File: src/rtl/usb_rw_responder.sv
// usb_rw_responder
// Device-side responder for the thumb-drive read/write sequence. An OUT to the
// address endpoint latches a 16-bit word address. An OUT to the data endpoint
// then writes a 64-bit word, or an IN from the data endpoint reads one. Every
// accepted token gets exactly one registered handshake. NAK throttles the host
// while the backing memory is busy.

module usb_rw_responder #(
    parameter logic [6:0] DEV_ADDR  = 7'd5,
    parameter logic [3:0] ADDR_ENDP = 4'd4,
    parameter logic [3:0] DATA_ENDP = 4'd8
) (
    input  logic        clk,
    input  logic        rst,
    input  logic        tok_valid,
    input  logic        tok_in,
    input  logic [6:0]  tok_addr,
    input  logic [3:0]  tok_endp,
    input  logic [63:0] data_rx,
    input  logic        data_rx_ok,
    output logic        resp_valid,
    output logic [1:0]  resp_type,
    output logic [63:0] data_tx,
    output logic        mem_req,
    output logic        mem_we,
    output logic [15:0] mem_addr,
    output logic [63:0] mem_wdata,
    input  logic [63:0] mem_rdata,
    input  logic        mem_ack,
    output logic        busy,
    output logic [7:0]  stall_cnt
);

    typedef enum logic [2:0] {
        ST_IDLE,
        ST_ADDR,
        ST_WRITE,
        ST_READ,
        ST_RDATA
    } state_e;

    localparam logic [1:0] RESP_ACK   = 2'd0;
    localparam logic [1:0] RESP_NAK   = 2'd1;
    localparam logic [1:0] RESP_STALL = 2'd2;
    localparam logic [1:0] RESP_DATA  = 2'd3;

    state_e      state_q, state_d, state_tok;
    logic [15:0] addr_reg_q, addr_reg_d;
    logic [63:0] rbuf_q, rbuf_d;
    logic        resp_valid_q, resp_valid_d;
    logic [1:0]  resp_type_q, resp_type_d;
    logic [63:0] data_tx_q, data_tx_d;
    logic        mem_req_q, mem_req_d;
    logic        mem_we_q, mem_we_d;
    logic [15:0] mem_addr_q, mem_addr_d;
    logic [63:0] mem_wdata_q, mem_wdata_d;
    logic        busy_q, busy_d;
    logic [7:0]  stall_cnt_q, stall_cnt_d;

    logic        tok_accept;
    logic        is_addr_out;
    logic        is_data_out;
    logic        is_data_in;
    logic        resp_fire;
    logic [1:0]  resp_code;
    logic        latch_addr;
    logic        start_write;
    logic        start_read;
    logic        send_data;
    logic        ack_write;
    logic        ack_read;

    // Classify the incoming token; foreign addresses and corrupt OUT payloads are dropped silently
    always_comb begin
        tok_accept  = tok_valid && (tok_addr == DEV_ADDR) && (tok_in || data_rx_ok);
        is_addr_out = !tok_in && (tok_endp == ADDR_ENDP);
        is_data_out = !tok_in && (tok_endp == DATA_ENDP);
        is_data_in  = tok_in && (tok_endp == DATA_ENDP);
    end

    // Decide the handshake and the token-driven state move, judged against the state at cycle start
    always_comb begin
        resp_fire   = 1'b0;
        resp_code   = RESP_ACK;
        state_tok   = state_q;
        latch_addr  = 1'b0;
        start_write = 1'b0;
        start_read  = 1'b0;
        send_data   = 1'b0;
        if (tok_accept) begin
            resp_fire = 1'b1;
            if (is_addr_out) begin
                case (state_q)
                    ST_IDLE, ST_ADDR, ST_RDATA: begin
                        latch_addr = 1'b1;
                        state_tok  = ST_ADDR;
                        resp_code  = RESP_ACK;
                    end
                    default: resp_code = RESP_NAK;
                endcase
            end else if (is_data_out) begin
                case (state_q)
                    ST_ADDR: begin
                        start_write = 1'b1;
                        state_tok   = ST_WRITE;
                        resp_code   = RESP_ACK;
                    end
                    ST_WRITE, ST_READ: resp_code = RESP_NAK;
                    default:           resp_code = RESP_STALL;
                endcase
            end else if (is_data_in) begin
                case (state_q)
                    ST_ADDR: begin
                        start_read = 1'b1;
                        state_tok  = ST_READ;
                        resp_code  = RESP_NAK;
                    end
                    ST_WRITE, ST_READ: resp_code = RESP_NAK;
                    ST_RDATA: begin
                        send_data = 1'b1;
                        state_tok = ST_IDLE;
                        resp_code = RESP_DATA;
                    end
                    default: resp_code = RESP_STALL;
                endcase
            end else begin
                resp_code = RESP_STALL;
            end
        end
    end

    // Fold in memory completion; tokens never move WRITE/READ, so the ack can override safely
    always_comb begin
        ack_write = mem_ack && (state_q == ST_WRITE);
        ack_read  = mem_ack && (state_q == ST_READ);
        state_d   = state_tok;
        if (ack_write) begin
            state_d = ST_IDLE;
        end else if (ack_read) begin
            state_d = ST_RDATA;
        end
    end

    // Address latch and read buffer; a new address throws away any unread word
    always_comb begin
        addr_reg_d = addr_reg_q;
        rbuf_d     = rbuf_q;
        if (latch_addr) begin
            addr_reg_d = data_rx[15:0];
        end
        if (latch_addr || send_data) begin
            rbuf_d = 64'd0;
        end
        if (ack_read) begin
            rbuf_d = mem_rdata;
        end
    end

    // Memory port: request is held for as long as an access is outstanding
    always_comb begin
        mem_req_d   = (state_d == ST_WRITE) || (state_d == ST_READ);
        mem_we_d    = mem_we_q;
        mem_addr_d  = mem_addr_q;
        mem_wdata_d = mem_wdata_q;
        if (start_write) begin
            mem_we_d    = 1'b1;
            mem_addr_d  = addr_reg_q;
            mem_wdata_d = data_rx;
        end else if (start_read) begin
            mem_we_d   = 1'b0;
            mem_addr_d = addr_reg_q;
        end
        busy_d = mem_req_d;
    end

    // Handshake outputs and the saturating STALL counter
    always_comb begin
        resp_valid_d = resp_fire;
        resp_type_d  = resp_fire ? resp_code : RESP_ACK;
        data_tx_d    = send_data ? rbuf_q : 64'd0;
        stall_cnt_d  = stall_cnt_q;
        if (resp_fire && (resp_code == RESP_STALL) && (stall_cnt_q != 8'hFF)) begin
            stall_cnt_d = stall_cnt_q + 8'd1;
        end
    end

    // State and output registers with synchronous reset
    always_ff @(posedge clk) begin
        if (rst) begin
            state_q      <= ST_IDLE;
            addr_reg_q   <= 16'd0;
            rbuf_q       <= 64'd0;
            resp_valid_q <= 1'b0;
            resp_type_q  <= RESP_ACK;
            data_tx_q    <= 64'd0;
            mem_req_q    <= 1'b0;
            mem_we_q     <= 1'b0;
            mem_addr_q   <= 16'd0;
            mem_wdata_q  <= 64'd0;
            busy_q       <= 1'b0;
            stall_cnt_q  <= 8'd0;
        end else begin
            state_q      <= state_d;
            addr_reg_q   <= addr_reg_d;
            rbuf_q       <= rbuf_d;
            resp_valid_q <= resp_valid_d;
            resp_type_q  <= resp_type_d;
            data_tx_q    <= data_tx_d;
            mem_req_q    <= mem_req_d;
            mem_we_q     <= mem_we_d;
            mem_addr_q   <= mem_addr_d;
            mem_wdata_q  <= mem_wdata_d;
            busy_q       <= busy_d;
            stall_cnt_q  <= stall_cnt_d;
        end
    end

    assign resp_valid = resp_valid_q;
    assign resp_type  = resp_type_q;
    assign data_tx    = data_tx_q;
    assign mem_req    = mem_req_q;
    assign mem_we     = mem_we_q;
    assign mem_addr   = mem_addr_q;
    assign mem_wdata  = mem_wdata_q;
    assign busy       = busy_q;
    assign stall_cnt  = stall_cnt_q;

endmodule
File: config.mk
export PLATFORM = asap7
export DESIGN_NAME = usb_rw_responder
export DESIGN_NICKNAME = d
export VERILOG_FILES = /design/src/rtl/usb_rw_responder.sv
export SDC_FILE = /design/constraint.sdc
export NUM_CORES = 1
export LEC_CHECK = 0
export BUFFER_PORTS_ARGS = -buffer_cell BUFx4_ASAP7_75t_R
export CAP_MARGIN = 15
export CORE_MARGIN = 1.2
export CORE_UTILIZATION = 35
export CORNER = WC
export DETAILED_ROUTE_END_ITERATION = 6
export GPL_TIMING_DRIVEN = 0
export PLACE_DENSITY = 0.64
export RECOVER_POWER = 25
export SLEW_MARGIN = 20
export SYNTH_ARGS = -nofsm -noshare
export SYNTH_HDL_FRONTEND = slang
export SYNTH_SLANG_ARGS = --single-unit
File: constraint.sdc
# times in ps, capacitances in fF
create_clock -name clk -period 621 [get_ports clk]
set_clock_uncertainty 20 [all_clocks]
set_input_delay 124.2 -clock clk [delete_from_list [all_inputs] [get_ports clk]]
set_output_delay 124.2 -clock clk [all_outputs]
set_load 0.5 [all_outputs]
==> After elaboration in Yosys (flattened, before gate mapping) <==
Cells that the tools add are included.
{ "classes": {"addsub": 1, "mul": 0, "div_mod_pow": 0, "n_lt_le_gt_ge": 0, "n_eq_ne": 11, "shift": 0, "mux": 39, "bitwise": 2, "n_reduce_logical": 21} }
{ "op_table": {"columns": ["operator", "n"], "rows": [
  ["2-to-1 mux 64 bit", 2],
  ["2-to-1 mux 16 bit", 2],
  ["2-to-1 mux 3 bit", 8],
  ["2-to-1 mux 1 bit", 20],
  ["equality test 3 x 2 -> 1 bit (second input constant)", 4],
  ["logical AND 1 bit", 9],
  ["adder 8 x 1 -> 8 bit (second input constant)", 1],
  ["2-to-1 mux 2 bit", 4],
  ["inequality test 8 bit (second input constant)", 1],
  ["case mux 2 bit (2 select lines)", 2],
  ["equality test 7 x 3 -> 1 bit (second input constant)", 1],
  ["case mux 3 bit (2 select lines)", 1],
  ["OR reduction 2 bit", 3],
  ["OR reduction 3 bit", 2],
  ["equality test 4 x 3 -> 1 bit (second input constant)", 1],
  ["equality test 4 bit (second input constant)", 1],
  ["nonzero test 2 bit", 2],
  ["equality test 3 x 1 -> 1 bit (second input constant)", 1],
  ["equality test 3 bit (second input constant)", 1],
  ["zero test 3 bit", 1],
  ["logical OR 1 bit", 3],
  ["equality test 2 bit (second input constant)", 1],
  ["NOT 1 bit", 2],
  ["zero test 1 bit", 1]
]} }
{ "word_totals": {"register_bits": 240, "latchBits": 0, "ram_bits": 0, "romBits": 0, "in_bits": 145, "output_inout_bits": 158, "word_cells": 85, "mem_count": 0} }

==> Longest topological paths before layout <==
Gate-level depths: netlist of run 1.
{ "logic_depth": {"word_depth": 10, "ltp_mapped": 10, "depth_no_buf": 6} }

==> Worst setup path before layout of run 1 <==
OpenSTA, ideal clock, no wires.
{ "synth_timing": {"path_kind": "input to register", "from": "in tok_in", "to": "reg mem_wdata_q[13], in the netlist mem_wdata[13]", "setup_time_ps": 26.8, "arrival_time_ps": 506.4, "required_ps": 574.2, "setup_slack_ps": 67.8, "cell_stages": 10, "n_path_buf": 5, "cell_sequence": "BUFx6f > NOR2x1 > OR5x1 > OR5x1 > BUFx6f > NOR2x2 > BUFx8 > BUFx12f > OA211x2 > BUFx6f"} }
{ "synth_between": {"elab_chain_len": 5, "word_cells_on_any_way": 8, "cone_classes": "mux (3); reduce/logical (5)"} }
{ "synth_lines": {"columns": ["item", "line_no", "text"], "rows": [
  ["from (decl)", "16", "input logic tok_in,"],
  ["zero test 1 bit", "76, 77", null],
  ["logical AND 1 bit", "77", "is_data_out = !tok_in && (tok_endp == DATA_ENDP);"],
  ["2-to-1 mux 1 bit", "101", "end else if (is_data_out) begin"],
  ["2-to-1 mux 1 bit", "92", "if (is_addr_out) begin"],
  ["2-to-1 mux 1 bit (*)", "90", "if (tok_accept) begin"],
  ["to (signal assigned)", "212", "mem_wdata_q <= mem_wdata_d;"],
  ["to (decl)", "56", "logic [63:0] mem_wdata_q, mem_wdata_d;"]
]} }
Mark *: on every way between the ends. The rest lies on a longest branch, timed or not.
A chain may end at the register's enable or synchronous reset.

==> Worst setup path after layout of run 1 <==
{ "layout_timing": {"from": "reg state_q[2]", "to": "reg rbuf_q[44]"} }
{ "layout_between": {"elab_chain_len": 8, "word_cells_on_any_way": 17, "cone_classes": "eq/ne (3); mux (9); reduce/logical (5)"} }
{ "layout_lines": {"columns": ["item", "line_no", "text"], "rows": [
  ["from (decl)", "47", "state_e state_q, state_d, state_tok;"],
  ["from (signal assigned)", "203", "state_q <= state_d;"],
  ["equality test 3 bit", "93, 112", null],
  ["2-to-1 mux 1 bit", "112", "case (state_q)"],
  ["2-to-1 mux 1 bit", "111", "end else if (is_data_in) begin"],
  ["2-to-1 mux 1 bit", "101", null],
  ["2-to-1 mux 1 bit", "92", null],
  ["2-to-1 mux 1 bit", "90", null],
  ["logical OR 1 bit", "151", "if (latch_addr || send_data) begin"],
  ["nonzero test 2 bit (no line)", null, null],
  ["to (signal assigned)", "205", "rbuf_q <= rbuf_d;"],
  ["to (decl)", "49", "logic [63:0] rbuf_q, rbuf_d;"]
]} }
Several ways; a longest one is shown, not always the timed one.

==> results of run 1 <==
[where the power goes]
part	internal [mW]	total (mW)	switching [mW]
sequential	0.361	0.361	0.00000896
clock	0.187	0.317	0.130
combinational	0.0184	0.0334	0.0124
total	0.566	0.712	0.142
[per-layer routing]
layer	share of wire [%]	global-route usage, %
M3	44	14.09
M4	8.1	2.865
M5	10	4.394
M7	0	0
M6	0	0
M2	38	16.02
[timing repair]
item / CTS / global route
gates resized for setup: 0 / 0
endpoints found under the hold margin: 0 / 1
hold buffers: 0 / 1
[area by class of cell]
| cell class | count | area [sq um] | share of cell area, % |
|---|---|---|---|
| Clock inverter | 2 | 0.1750 | 0.09117 |
| Timing Repair Buffer | 301 | 30.69 | 15.99 |
| Multi-Input combinational cell | 526 | 50.78 | 26.46 |
| Buffer | 170 | 19.61 | 10.22 |
| Sequential cell | 240 | 69.98 | 36.47 |
| Tap cell | 150 | 4.374 | 2.279 |
| Inverter | 189 | 8.267 | 4.308 |
| Clock buffer | 54 | 8.019 | 4.179 |
[cell usage after synthesis]
library cell  number
DFFHQNx1         240
INVx1            189
NOR2x1           133
OA211x2          100
NAND2x1           91
BUFx2             88
OR3x1             70
OA21x2            69
BUFx6f            67
OR2x2             17
BUFx12f           12
AND3x1            11
AND2x2             6
OR4x1              5
AND4x1             4
AO21x1             4
OR5x1              4
AND5x1             2
AOI21x1            2
BUFx3              2
NAND3x1            2
OAI21x1            2
AOI211x1           1
BUFx8              1
NOR2x2             1
OAI22x1            1
XNOR2x2            1
[path summary, 6_finish.rpt]
path                                    end  slack, ps  depth (start not counted)
worst max-delay path             rbuf_q[44]         70                          8
worst min-delay path             rbuf_q[34]         22                          4
worst max register to register   rbuf_q[44]         70                          8
worst min register to register  data_tx[47]         49                          1
[state kept, by name (all words and copies together), names as in the netlist]
register and cells:
stall_cnt 8, rbuf_q 64, addr_reg_q 16, busy 1
state_q 3, resp_type 2, mem_wdata 64, data_tx 64
resp_valid 1, mem_addr 16, mem_we 1
[kinds of logic after synthesis]
family / Yosys count
buffers and inverters: 359
AND/OR/NAND/NOR: 346
flip-flops: 240
AO/OA/AOI/OAI: 179
XOR/XNOR: 1
[critical path, cell delays in order, from the launching register on]
cell and delay (ps):
DFFHQNx1 108, OA21x2 56, AND5x1 69, AND3x1 78, OR3x1 41, BUFx3 43
BUFx2 60, OA21x2 45, NOR2x1 14
==> flow_summary.json, run 1 <==
{
  "vias_per_cell": 6.096,
  "pin_count": 303,
  "hold_start": "mem_rdata[34]",
  "nets": 1604,
  "rr_startpoint": "state_q[2]",
  "numClockSinks": 240,
  "fp-row-count": 75,
  "synth_area_per_cell_sq_um": 0.1322,
  "grt_usage_pct": 7.559,
  "post-route-util_pct": 46.18,
  "crit_type": "flip-flop to flip-flop",
  "htreeDepth": 1,
  "grt_max_degree": 15,
  "synth_top_area_cell": "DFFHQNx1",
  "yosys_warnings": 1,
  "rsz0062_at_grt": "no",
  "ant_nets": 0,
  "worstPathArrival_ps": 665,
  "synth-compound-area-share_pct": 13.34,
  "crit_path_end_kind": "flip-flop",
  "wl_m4_um": 277,
  "crit_start": "state_q[2]",
  "grt_pass1_wl_um": 5120,
  "pre_cts_ws_ps": 18.90,
  "power.total_mw": 0.7117,
  "yosysUniqueCellTypes": 27,
  "slew_violations": 0,
  "final_cells": 1632,
  "synth_comb_area_leader": "simple AND/OR/NAND/NOR gates",
  "port_buffers": 300,
  "power.leakage_nw": 3362,
  "cts_tree": "done",
  "worstPathRequired_ps": 735,
  "tns_ps": 0,
  "max-vdd-ir-drop_mv": 1.664,
  "syn_area_sq_um": 148.7,
  "worstPathMaxFanout": 10,
  "grt-ovfl-total": 0,
  "grt_pass1_vias": 9511,
  "hold_viol_final": 0,
  "synth_top_area_share_pct": 47.06,
  "drc": 0,
  "die_height_um": 23.01,
  "period_needed_ps": 551.3,
  "slew_headroom_pct": 47.80,
  "drtIter0Drc": 156,
  "firstDrtPassIters": 4,
  "path_clk_slew_ps": 24,
  "placed_cells": 1575,
  "start_util_pct": 35.79,
  "gp_congestion": 0.5419,
  "setup_viol": 0,
  "setup_ws_ps": 69.70,
  "avgRoutedWirePerCell_um": 2.083,
  "drv_cap": 0,
  "fin_crit_sh_pct": 88.78,
  "dr_wl_m3_um": 1480,
  "status": "finished clean",
  "routed_wirelength_um": 3399,
  "worstMarginPinSlew_ps": 167.0,
  "fillers": 2088,
  "clkLatencyLatePin_ps": 148,
  "synth_nets": 1270,
  "cts_root_buffer": "BUFx4",
  "core-area_sq_um": 415.5,
  "drive_above_1_share_pct": 48.65,
  "hpwl_um": 2619,
  "postLayoutCellArea_sq_um": 191.9,
  "synthAdderAreaFrac_pct": 0,
  "hold_class": "primary input to flip-flop",
  "die_area_sq_um": 529.6,
  "num_vias": 9949,
  "p_per_area_nw_per_um2": 3708,
  "die-width_um": 23.01,
  "layout_commonest_cell": "BUFx4",
  "postPlaceCellArea_sq_um": 183.7,
  "cts_setup_buffers": 0,
  "layout_common_cells": "303 x BUFx4, 240 x DFFHQNx1, 189 x INVx1",
  "synth_xor_area_share_pct": 0.1078,
  "synth.area.top_cells": "DFFHQNx1 47%, OA211x2 7.8%, NOR2x1 7.8%",
  "area_delta_synth_final_pct": 29.04,
  "cts_buffers": 31,
  "start_kind": "flip-flop",
  "max_freq_mhz": 1814,
  "wl_m2_um": 1284,
  "synth-simple-area-share_pct": 20.70,
  "ys_ff_latch": 240,
  "ys_seq_area_share_pct": 47.06,
  "clock_path_buffers": 3,
  "whs_ps": 21.57,
  "antenna_cells": 0,
  "syn-instance-count": 1125
}
(Power assumes the default switching activity.)
==> inputs of run 2 (changes only) <==
- CORE_UTILIZATION: 35 -> 54
- PLACE_DENSITY: 0.64 -> 0.88
==> run 2 against run 1 <==
Wire length fell by 6.4%. Die area fell by 32%. Count of clock-buffer cells in the layout decreased by 7. Clock power decreased by 13%. Critical path depth is the same. Register-to-register slack improved by 5 ps. Global-route usage rose by 2.8 points. Critical path type unchanged. Highest routed layer unchanged.
==> flow_summary.json, run 2 (synthesis gave the netlist of run 1 again) <==
{
  "status": "finished clean",
  "drtIter0Drc": 204,
  "area_delta_synth_final_pct": 27.52,
  "numClockSinks": 240,
  "hpwl_um": 2465,
  "cts_buffers": 29,
  "setup_viol": 0,
  "cp.depth": 8,
  "num_vias": 10090,
  "crit_end": "rbuf_q[39]",
  "wl_m4_um": 274,
  "port_buffers": 300,
  "worstPathMaxFanout": 10,
  "rsz0062_at_grt": "no",
  "crit_chain": "OA21x2, AND5x1, AND3x1, OR3x1, BUFx3, BUFx2, OA21x2, NOR2x1",
  "grt-ovfl-total": 0,
  "cpPeakStageDelay_ps": 109,
  "r2r_end": "rbuf_q[39]",
  "crit_path_top_delay_cell": "DFFHQNx1",
  "final_cells": 1594,
  "crit_path_end_kind": "flip-flop",
  "drive_above_1_share_pct": 48.37,
  "slew_headroom_pct": 49.46,
  "avgRoutedWirePerCell_um": 1.996,
  "layout_commonest_cell": "BUFx4",
  "die-width_um": 19.00,
  "worst_path_dominant_cell_family": "simple AND/OR/NAND/NOR gates",
  "power.leakage_nw": 3335,
  "cts_setup_buffers": 0,
  "tns_ps": 0,
  "grt_max_degree": 15,
  "hold_viol_final": 0,
  "holdBufCountCts": 0,
  "path_clk_slew_ps": 23,
  "grt_usage_pct": 10.39,
  "rr_startpoint": "state_q[2]",
  "max_freq_mhz": 1831,
  "hold_depth": 3,
  "wl_m2_um": 1111,
  "layout_common_cells": "303 x BUFx4, 240 x DFFHQNx1, 189 x INVx1",
  "dr_wl_m3_um": 1479,
  "fp-row-count": 60,
  "grt_pass1_wl_um": 4909,
  "ant_nets": 0,
  "clkLatencyLatePin_ps": 145,
  "cts_root_buffer": "BUFx4",
  "nets": 1601,
  "start_kind": "flip-flop",
  "drv_cap": 0,
  "core-area_sq_um": 267.7,
  "reg2regPathDepth": 8,
  "die_height_um": 19.00,
  "grt_pass1_vias": 9804,
  "start_util_pct": 55.56,
  "slew_violations": 0,
  "gp_congestion": 0.5523,
  "htreeDepth": 1,
  "clock_path_buffers": 3,
  "placed_cells": 1545,
  "pin_count": 303,
  "vias_per_cell": 6.331,
  "crit_type": "flip-flop to flip-flop",
  "fin_crit_sh_pct": 87.95,
  "crit_path_frequent_cell": "OA21x2",
  "p_per_area_nw_per_um2": 3539,
  "firstDrtPassIters": 4,
  "cts_tree": "done",
  "worstPathArrival_ps": 656,
  "reg2reg_slack_ps": 75,
  "drc": 0,
  "hold_class": "primary input to flip-flop",
  "routed_wirelength_um": 3181,
  "antenna_cells": 0,
  "postPlaceCellArea_sq_um": 182.8,
  "ctsResizeCount": 0,
  "max-vdd-ir-drop_mv": 3.173,
  "fillers": 1285,
  "worstMarginPinSlew_ps": 161.7,
  "worstPathRequired_ps": 731,
  "die_area_sq_um": 360.8,
  "crit_start": "state_q[2]",
  "postLayoutCellArea_sq_um": 189.6,
  "period_needed_ps": 546.2,
  "path_buf_inv": 2,
  "post-route-util_pct": 70.84
}
-- run 2: worst min-delay path by stage --
stage,from,to
floorplan,rbuf_q[10],data_tx[10]
global placement,rbuf_q[31],data_tx[31]
detailed placement,rbuf_q[59],data_tx[59]
CTS,rst,state_q[0]
global route,rst,state_q[0]
finish,rst,state_q[0]
-- run 2: worst register-to-register path, stage by stage (launching register included) --
cell      delay (ps)
DFFHQNx1         109
OA21x2            55
AND5x1            70
AND3x1            76
OR3x1             41
BUFx3             40
BUFx2             60
OA21x2            46
NOR2x1            15
-- run 2: area by class of cell --
| type | instances | area [sq um] | area share [%] |
|---|---|---|---|
| sequential | 240 | 69.98 | 36.90 |
| clock inverter | 2 | 0.1458 | 0.07688 |
| tap | 120 | 3.499 | 1.845 |
| inverter | 189 | 8.267 | 4.359 |
| clock buffer | 47 | 6.736 | 3.552 |
| timing repair buffer | 300 | 30.62 | 16.15 |
| buffer | 170 | 19.61 | 10.34 |
| multi-input combinational | 526 | 50.78 | 26.78 |
-- run 2: per-layer routing --
| layer | global-route usage, % | up-vias | part of all wire [%] |
|---|---|---|---|
| M1 | - | 4094 | - |
| M2 | 21.24 | 5140 | 35 |
| M3 | 20.71 | 597 | 46 |
| M4 | 3.459 | 261 | 8.6 |
| M5 | 5.780 | 0 | 9.9 |
| M6 | 0 | 0 | 0 |
| M7 | 0 | - | 0 |
-- run 2: report_power, final --
part           leakage [nW]  switching [mW]  internal [mW]
clock                   123           0.122          0.155
sequential              600      0.00000903          0.361
combinational          2610          0.0122         0.0183
-- run 2: metrics by stage --
step | total power, mW | setup WS, ps | hold slack (ps)
2_1_floorplan | 0.3835 | 67.80 | 57.75
3_3_place_gp | 0.4066 | 25.04 | 58.23
3_5_place_dp | 0.4069 | 23.98 | 58.98
4_1_cts | 0.6742 | 77.96 | 6.894
5_1_grt | 0.6868 | 58.45 | 2.694
6_report | 0.6711 | 74.82 | 9.557
==> inputs of run 3 (changes only) <==
- BUFFER_PORTS_ARGS: -buffer_cell BUFx4_ASAP7_75t_R -> -buffer_cell BUFx2_ASAP7_75t_R
==> run 3 against run 2 <==
Non-clock buffer count unchanged. Via count up 1.3%. Sequential share of layout area increased by 1.8 points. Clock power about the same. Critical endpoint is now rbuf_q[29]. Largest cell class unchanged. Highest routed layer unchanged.
==> flow_summary.json, run 3 (synthesis gave the netlist of run 1 again) <==
{
  "setup_viol": 0,
  "avgRoutedWirePerCell_um": 1.972,
  "layout_common_cells": "399 x BUFx2, 240 x DFFHQNx1, 189 x INVx1",
  "die_area_sq_um": 360.8,
  "crit_type": "flip-flop to flip-flop",
  "start_util_pct": 55.56,
  "grt_max_degree": 14,
  "vias_per_cell": 6.415,
  "pin_count": 303,
  "rr_startpoint": "state_q[2]",
  "nets": 1601,
  "start_kind": "flip-flop",
  "cts_setup_buffers": 0,
  "worstMarginPinSlew_ps": 168.5,
  "reg2reg_slack_ps": 68,
  "drive_above_1_share_pct": 48.34,
  "slew_violations": 0,
  "hold_start": "rst",
  "drc": 0,
  "max-vdd-ir-drop_mv": 3.562,
  "post-route-util_pct": 67.57,
  "die-width_um": 19.00,
  "crit_path_end_kind": "flip-flop",
  "gp_congestion": 0.5615,
  "area_delta_synth_final_pct": 21.62,
  "die_height_um": 19.00,
  "r2r_end": "rbuf_q[29]",
  "fp-row-count": 60,
  "fin_crit_sh_pct": 88.97,
  "port_buffers": 300,
  "firstDrtPassIters": 4,
  "drtIter0Drc": 290,
  "holdBufCountCts": 0,
  "core-area_sq_um": 267.7,
  "path_clk_slew_ps": 23,
  "numClockSinks": 240,
  "reg2regPathDepth": 8,
  "status": "finished clean",
  "cts_tree": "done",
  "grt_usage_pct": 10.29,
  "hold_viol_final": 0,
  "routed_wirelength_um": 3142,
  "period_needed_ps": 552.5,
  "cts_root_buffer": "BUFx4",
  "hold_end": "state_q[0]",
  "rsz0062_at_grt": "no",
  "tns_ps": 0,
  "grt_pass1_wl_um": 4903,
  "power.leakage_nw": 2931,
  "ant_nets": 0,
  "wl_m2_um": 1105,
  "htreeDepth": 1,
  "hold_class": "primary input to flip-flop",
  "hpwl_um": 2414,
  "grt-ovfl-total": 0,
  "cts_buffers": 29,
  "clkLatencyLatePin_ps": 144,
  "antenna_cells": 0,
  "highest_layer": "M5",
  "layout_commonest_cell": "BUFx2",
  "slew_headroom_pct": 47.33,
  "hold_depth": 3,
  "worstPathArrival_ps": 659,
  "dr_wl_m3_um": 1452,
  "drv_cap": 0,
  "max_freq_mhz": 1810,
  "worstPathRequired_ps": 727,
  "wl_m4_um": 290,
  "clock_path_buffers": 3,
  "grt_pass1_vias": 9928,
  "p_per_area_nw_per_um2": 3680,
  "worstPathMaxFanout": 10,
  "num_vias": 10220,
  "ctsResizeCount": 0
}
[run 3: worst max-delay path by stage]
stage | slack (ps) | start | depth (start not counted) | to
finish | 68 | state_q[2] | 8 | rbuf_q[29]
floorplan | 68 | tok_in | 10 | mem_wdata[13]
detailed placement | 28 | tok_endp[3] | 10 | mem_wdata[48]
global placement | 31 | tok_endp[3] | 10 | mem_wdata[48]
CTS | 71 | state_q[2] | 8 | rbuf_q[29]
global route | 54 | state_q[2] | 8 | rbuf_q[29]
[run 3: area by class of cell]
type / count / area [sq um]
Sequential cell: 240 / 69.98
Clock inverter: 1 / 0.07290
Fill cell: 1303 / 86.82
Clock buffer: 47 / 6.780
Buffer: 170 / 19.61
Tap cell: 120 / 3.499
Timing Repair Buffer: 300 / 21.87
Inverter: 189 / 8.267
Multi-Input combinational cell: 526 / 50.78
[run 3: per-stage QoR]
step / std cells / setup slack [ps] / cell area, sq um / total power [mW] / hold WS (ps)
final: 1593 / 68.48 / 180.9 / 0.6656 / 8.841
after global routing: 1593 / 53.54 / 180.9 / 0.6818 / 2.787
after CTS: 1593 / 70.99 / 180.9 / 0.6690 / 5.593
after detailed placement: 1545 / 28.33 / 174.1 / 0.3998 / 59.07
after global placement: 1545 / 30.69 / 174.1 / 0.3995 / 58.18
after floorplan: 1125 / 67.80 / 148.7 / 0.3835 / 57.75
[run 3: metal layers]
metal  vias to the layer above  track usage (%)
M1                        4093                -
M2                        5191            21.34
M3                         668            20.84
M4                         267            3.213
M5                           0            5.134
M6                           0                0
M7                           -                0
[run 3: where the power goes]
part	internal, mW	total, mW	switching, mW
clock	0.157	0.278	0.121
sequential	0.361	0.361	0.00000980
combinational	0.0115	0.0261	0.0124
[run 3: critical path, cell delays in order (launching register included)]
cell	delay, ps
DFFHQNx1	110
OA21x2	56
AND5x1	70
AND3x1	77
OR3x1	41
BUFx3	41
BUFx2	58
OA21x2	45
NOR2x1	15
